## src/rtl/mem_arbiter_pkg.sv

```systemverilog
// Shared definitions for the unified-memory arbiter: FSM state encodings
// and the default memory access latency.
package mem_arbiter_pkg;

    // Arbiter FSM states (2-bit encoding).
    typedef enum logic [1:0] {
        ARB_IDLE = 2'd0,
        ARB_IACC = 2'd1,
        ARB_DACC = 2'd2,
        ARB_RESP = 2'd3
    } arb_state_e;

    // Default fixed latency of the unified memory, in cycles.
    localparam int MEM_LAT_DEFAULT = 4;

endpackage

```

## src/rtl/mem_lat_cnt.sv

```systemverilog
// Loadable down-counter with a zero flag. Used to time fixed-latency
// memory accesses; saturates at zero when decrementing.
module mem_lat_cnt
    import mem_arbiter_pkg::*;
#(
    parameter int W = 3
) (
    input  logic         clk,
    input  logic         rst_n,
    input  logic         load_i,
    input  logic [W-1:0] load_val_i,
    input  logic         dec_i,
    output logic         zero_o
);

    logic [W-1:0] cnt_q;
    logic [W-1:0] cnt_d;

    // Next count: load has priority over decrement; stop at zero.
    always_comb begin
        cnt_d = cnt_q;
        if (load_i) begin
            cnt_d = load_val_i;
        end else if (dec_i && (cnt_q != '0)) begin
            cnt_d = cnt_q - 1'b1;
        end
    end

    // Count register with synchronous active-low reset.
    always_ff @(posedge clk) begin
        if (!rst_n) begin
            cnt_q <= '0;
        end else begin
            cnt_q <= cnt_d;
        end
    end

    assign zero_o = (cnt_q == '0);

endmodule

```

## src/rtl/mem_arbiter.sv

```systemverilog
// Arbiter sharing one single-ported fixed-latency memory between
// instruction fetch (I-side) and load/store (D-side). Data wins by default;
// a fairness bit hands the next grant to fetch after a contested D access.
// All memory-side and ready outputs are decoded from registered state.
module mem_arbiter
    import mem_arbiter_pkg::*;
#(
    parameter int MEM_LAT = MEM_LAT_DEFAULT,
    parameter int ADDR_W  = 16,
    parameter int DATA_W  = 16
) (
    input  logic              clk,
    input  logic              rst_n,
    input  logic              i_req,
    input  logic [ADDR_W-1:0] i_addr,
    output logic              i_rdy,
    output logic [DATA_W-1:0] i_data,
    input  logic              d_rd,
    input  logic              d_wr,
    input  logic [ADDR_W-1:0] d_addr,
    input  logic [DATA_W-1:0] d_wdata,
    output logic              d_rdy,
    output logic [DATA_W-1:0] d_rdata,
    output logic              mem_re,
    output logic              mem_we,
    output logic [ADDR_W-1:0] mem_addr,
    output logic [DATA_W-1:0] mem_wdata,
    input  logic [DATA_W-1:0] mem_rdata,
    output logic              busy
);

    localparam int                CNT_W    = $clog2(MEM_LAT + 1);
    localparam logic [CNT_W-1:0]  CNT_LOAD = CNT_W'(MEM_LAT - 1);

    arb_state_e        state_q;
    arb_state_e        state_d;
    logic              fair_q;
    logic [ADDR_W-1:0] req_addr_q;
    logic [DATA_W-1:0] req_wdata_q;
    logic              req_wr_q;
    logic              req_side_i_q;
    logic [DATA_W-1:0] i_data_q;
    logic [DATA_W-1:0] d_rdata_q;

    logic d_req;
    logic grant_i;
    logic grant_d;
    logic in_acc;
    logic acc_last;
    logic cnt_zero;

    assign d_req    = d_rd | d_wr;
    assign in_acc   = (state_q == ARB_IACC) || (state_q == ARB_DACC);
    assign acc_last = in_acc && cnt_zero;

    // Access-latency timer: loaded with MEM_LAT-1 on grant, counts down
    // while the enables are held; zero marks the last access cycle.
    mem_lat_cnt #(
        .W (CNT_W)
    ) u_lat_cnt (
        .clk        (clk),
        .rst_n      (rst_n),
        .load_i     (grant_i | grant_d),
        .load_val_i (CNT_LOAD),
        .dec_i      (in_acc),
        .zero_o     (cnt_zero)
    );

    // Next-state and grant decode; requests are only looked at in IDLE.
    always_comb begin
        state_d = state_q;
        grant_i = 1'b0;
        grant_d = 1'b0;
        case (state_q)
            ARB_IDLE: begin
                if (d_req && (!i_req || !fair_q)) begin
                    grant_d = 1'b1;
                    state_d = ARB_DACC;
                end else if (i_req) begin
                    grant_i = 1'b1;
                    state_d = ARB_IACC;
                end
            end
            ARB_IACC, ARB_DACC: begin
                if (cnt_zero) begin
                    state_d = ARB_RESP;
                end
            end
            ARB_RESP: begin
                state_d = ARB_IDLE;
            end
            default: begin
                state_d = ARB_IDLE;
            end
        endcase
    end

    // State register.
    always_ff @(posedge clk) begin
        if (!rst_n) begin
            state_q <= ARB_IDLE;
        end else begin
            state_q <= state_d;
        end
    end

    // Latch the winner's address/data/op; a simultaneous rd+wr is a write.
    always_ff @(posedge clk) begin
        if (!rst_n) begin
            req_addr_q   <= '0;
            req_wdata_q  <= '0;
            req_wr_q     <= 1'b0;
            req_side_i_q <= 1'b0;
        end else if (grant_d) begin
            req_addr_q   <= d_addr;
            req_wdata_q  <= d_wdata;
            req_wr_q     <= d_wr;
            req_side_i_q <= 1'b0;
        end else if (grant_i) begin
            req_addr_q   <= i_addr;
            req_wdata_q  <= '0;
            req_wr_q     <= 1'b0;
            req_side_i_q <= 1'b1;
        end
    end

    // Fairness: fetch goes first after a D access that kept fetch waiting;
    // data goes first again once a fetch completes.
    always_ff @(posedge clk) begin
        if (!rst_n) begin
            fair_q <= 1'b0;
        end else if (acc_last) begin
            if (req_side_i_q) begin
                fair_q <= 1'b0;
            end else if (i_req) begin
                fair_q <= 1'b1;
            end
        end
    end

    // Capture read data in the last access cycle; writes leave d_rdata alone.
    always_ff @(posedge clk) begin
        if (!rst_n) begin
            i_data_q  <= '0;
            d_rdata_q <= '0;
        end else if (acc_last) begin
            if (state_q == ARB_IACC) begin
                i_data_q <= mem_rdata;
            end else if (!req_wr_q) begin
                d_rdata_q <= mem_rdata;
            end
        end
    end

    assign busy      = (state_q != ARB_IDLE);
    assign mem_re    = (state_q == ARB_IACC) || ((state_q == ARB_DACC) && !req_wr_q);
    assign mem_we    = (state_q == ARB_DACC) && req_wr_q;
    assign mem_addr  = in_acc ? req_addr_q : '0;
    assign mem_wdata = mem_we ? req_wdata_q : '0;
    assign i_rdy     = (state_q == ARB_RESP) && req_side_i_q;
    assign d_rdy     = (state_q == ARB_RESP) && !req_side_i_q;
    assign i_data    = i_data_q;
    assign d_rdata   = d_rdata_q;

endmodule

```

## config.mk

```make
export PLATFORM = asap7
export DESIGN_NAME = mem_arbiter
export DESIGN_NICKNAME = d
export VERILOG_FILES = /design/src/rtl/mem_arbiter_pkg.sv /design/src/rtl/mem_lat_cnt.sv /design/src/rtl/mem_arbiter.sv
export SDC_FILE = /design/constraint.sdc
export NUM_CORES = 1
export LEC_CHECK = 0
export BUFFER_PORTS_ARGS = -buffer_cell BUFx2_ASAP7_75t_R
export CELL_PAD_IN_SITES_DETAIL_PLACEMENT = 0
export CELL_PAD_IN_SITES_GLOBAL_PLACEMENT = 2
export CORE_MARGIN = 3
export CORE_UTILIZATION = 31
export CORNER = TC
export DETAILED_ROUTE_END_ITERATION = 12
export GPL_TIMING_DRIVEN = 0
export HOLD_SLACK_MARGIN = 15.0
export PLACE_DENSITY_LB_ADDON = 0.08
export SYNTH_ARGS = -nofsm -noshare
export SYNTH_HDL_FRONTEND = slang
export SYNTH_SLANG_ARGS = --single-unit
export TNS_END_PERCENT = 20
```

## constraint.sdc

```tcl
# times in ps, capacitances in fF
create_clock -name clk -period 270 [get_ports clk]
set_input_delay 54 -clock clk [delete_from_list [all_inputs] [get_ports clk]]
set_output_delay 54 -clock clk [all_outputs]
set_load 0.5 [all_outputs]
```

==> impl_metrics.ini <==
[timing]
clock.fmax_mhz = 3240
fin_skew_ps = 3.37
finalCritPeriodShare_pct = 114
setup_slack_ps = -38.8
maxSlewViolCount = 0
timing.final.crit_period_ps = 309
slew_headroom_pct = 83.7
rsz0062_at_grt = yes
hold_violations = 0
setup_viol_count_final = 48
final.setup.tns_ps = -1341
worstMarginPinSlew_ps = 52.1
whs_ps = 21.9

[floorplan]
coreArea_sq_um = 157
start_util_pct = 31.7
die_w_um = 18.7
die-area_sq_um = 348
rows = 46
die-height_um = 18.7
ios = 138

[critical_path]
cp-endpoint = mem_wdata[3]
crit_top_cell = BUFx6f
crit_path_cell_trace = BUFx6f -> INVx4 -> OR3x1 -> BUFx6f -> BUFx12f -> NOR2x2 -> BUFx3
path_class = reg2out
startpoint = state_q[0]$_SDFFE_PN0P_
path_max_fanout = 6
worstSetupStartpointType = flip-flop
reg2reg_slack_ps = -25
reg2reg_from = state_q[0]$_SDFFE_PN0P_
arrival_ps = 255
critPathMaxStageDelay_ps = 56
r2r_cells = 9
critPathRequiredTime_ps = 216
crit_path_end_kind = output port
reg2reg_to = req_addr_q[9]$_SDFFE_PN0P_
cp_slowest_cell = DFFHQNx1

[place]
hpwlAfterDp_um = 1240
portBuffers = 136
gp_congestion = 0.539
post_dp_cell_area_sq_um = 62.3
dp_slack_ps = -25.8

[logic_synthesis]
postSynthCellCount = 403
synth-simple-area-share_pct = 21.8
synth_nets = 472
synth_area_sq_um = 49.7
synth_cell_type_count = 26
yosysWarnings = 1
ys_seq_area_share_pct = 42.3
synthXorXnorAreaFrac_pct = 0.646
synth_comb_area_leader = compound AO/OA/AOI/OAI gates
synthAdderAreaFrac_pct = 0
synth_compound_area_share_pct = 22.8
synth_area_per_cell_sq_um = 0.123
synth_seq_cells = 72

[finish]
nets = 628
final_util_pct = 42.7
fin_area_sq_um = 67.1
num_antenna_cells = 0
syn2layout_area_growth_pct = 34.9
drive_gt1_share_pct = 55.0
fillers = 868

[power_and_ir_drop]
powerDensity_mw_per_mm2 = 23100
p_leak_uw = 0.0634
ir_drop_mv = 5.59

[global_route]
gr-max-usage-layer = M2
grt_pass1_vias = 3894
use_m2_pct = 10.7
grt_usage_pct = 5.41
grt_first_pass_wirelength_um = 2270
m4_usage_pct = 3.88
grt_overflow = 0
grt_util_m3_pct = 8.76
grt_max_degree = 12

[outcome]
violations = setup timing
status = finished, violations left

[routing]
via_count = 4134
wl_per_cell_um = 2.43
wl_um = 1590
ant_nets = 0
first_pass_iters = 4
drt-initial-drc-count = 100
vias_per_cell = 6.32
post-route-drc-count = 0

[clock_tree]
cts_root_buf = BUFx4
htreeDepth = 3
hold_buffers = 0
insertion_delay_ps = 63
numCtsBuffers = 9
cts.path.max_buffers = 2
path_clk_slew_ps = 23
cts_tree = done
cts_sinks = 72

[flow_run]
drv_cap = 0

[min_path]
hold_path.class = in2reg
-- worst min path at each step --
stage	start	end	slack, ps	cells past startpoint
after global placement	u_lat_cnt.cnt_q[2]$_SDFFE_PP0P_	u_lat_cnt.cnt_q[2]$_SDFFE_PP0P_	74	2
final	mem_rdata[0]	i_data[0]$_SDFFE_PN0P_	22	2
after floorplan	u_lat_cnt.cnt_q[2]$_SDFFE_PP0P_	u_lat_cnt.cnt_q[2]$_SDFFE_PP0P_	70	2
after detailed placement	u_lat_cnt.cnt_q[2]$_SDFFE_PP0P_	u_lat_cnt.cnt_q[2]$_SDFFE_PP0P_	74	2
after global routing	mem_rdata[15]	i_data[15]$_SDFFE_PN0P_	16	2
after CTS	mem_rdata[14]	d_rdata[14]$_SDFFE_PN0P_	19	2
-- metal layers --
layer	routed length, um	up-vias
M7	0	-
M6	0	0
M5	158	2
M4	230	91
M3	607	262
M2	596	2121
M1	-	1658
-- layout make-up --
| type | count | area, sq um | area share (%) |
|---|---|---|---|
| Clock inverter | 2 | 0.146 | 0.217 |
| Sequential cell | 72 | 21.0 | 31.3 |
| Timing Repair Buffer | 146 | 11.5 | 17.2 |
| Tap cell | 92 | 2.68 | 4.00 |
| Clock buffer | 12 | 1.55 | 2.30 |
| Inverter | 79 | 3.59 | 5.35 |
| Buffer | 34 | 3.32 | 4.96 |
| Multi-Input combinational cell | 217 | 23.2 | 34.6 |
-- cells in the final DEF (no fill, tap or decap), types with 13 or more instances in the layout --
master / count
BUFx2: 138
INVx1: 75
DFFHQNx1: 71
OA211x2: 50
AND2x2: 35
NAND2x1: 33
BUFx3: 29
AND3x1: 23
AO32x1: 18
AO221x1: 16
NOR2x2: 13
-- through the flow --
stage                     std cells  power (uW)
after floorplan                 403        1090
after global placement          631        1280
after detailed placement        631        1280
after CTS                       653        1560
after global routing            654        1610
final                           654        1550
-- where the power goes --
part	switching [uW]	internal, uW
clock	108	110
combinational	352	423
sequential	59.9	493
total	520	1030
-- sequential cells by signal (all words and copies together) (netlist names) --
register	count
req_wr_q	1
req_side_i_q	1
req_addr_q	16
fair_q	1
d_rdata	16
u_lat_cnt.cnt_q	3
i_data	16
state_q	2
req_wdata_q	16
-- timing repair --
| action | 4_1_cts | 5_1_grt |
|---|---|---|
| setup endpoints to repair | 36 | 84 |
| gates resized for setup | 65 | 8 |
| pin swaps | 3 | 20 |
| gates cloned | 1 | 0 |
| setup buffers | 8 | 1 |
-- cells by family (layout without fill, tap and decap cells) --
kind of cell	after synthesis	count (layout)
simple gates	121	121
buf+inv	114	273
compound gates	94	94
flops	72	72
xor+xnor	2	2
-- worst max-delay path, delay by kind of cell, from the launching register on --
family                 cells  cell delay (ps)
AND/OR/NAND/NOR            2               39
buffers and inverters      5               91
flip-flops                 1               56
-- synth_stat cells --
cell type | instances | area, sq um
AO32x1 | 18 | 2.10
AND4x1 | 2 | 0.204
INVx4 | 1 | 0.0875
NOR2x1 | 17 | 1.49
OA21x2 | 5 | 0.510
AO221x1 | 16 | 2.33
BUFx3 | 3 | 0.262
OR4x1 | 1 | 0.102
AND3x1 | 23 | 2.01
AO21x1 | 3 | 0.262
DFFHQNx1 | 72 | 21.0
OR3x1 | 6 | 0.525
OR2x2 | 1 | 0.0875
AO221x2 | 1 | 0.160
NAND3x1 | 1 | 0.160
OA211x2 | 50 | 5.83
NAND2x1 | 33 | 2.89
AND2x4 | 1 | 0.146
BUFx6f | 2 | 0.292
AOI21x1 | 1 | 0.117
XOR2x2 | 1 | 0.160
AND2x2 | 35 | 3.06
INVx1 | 78 | 3.41
NAND2x2 | 1 | 0.146
BUFx2 | 30 | 2.19
XNOR2x2 | 1 | 0.160
(Power assumes the default switching activity.)
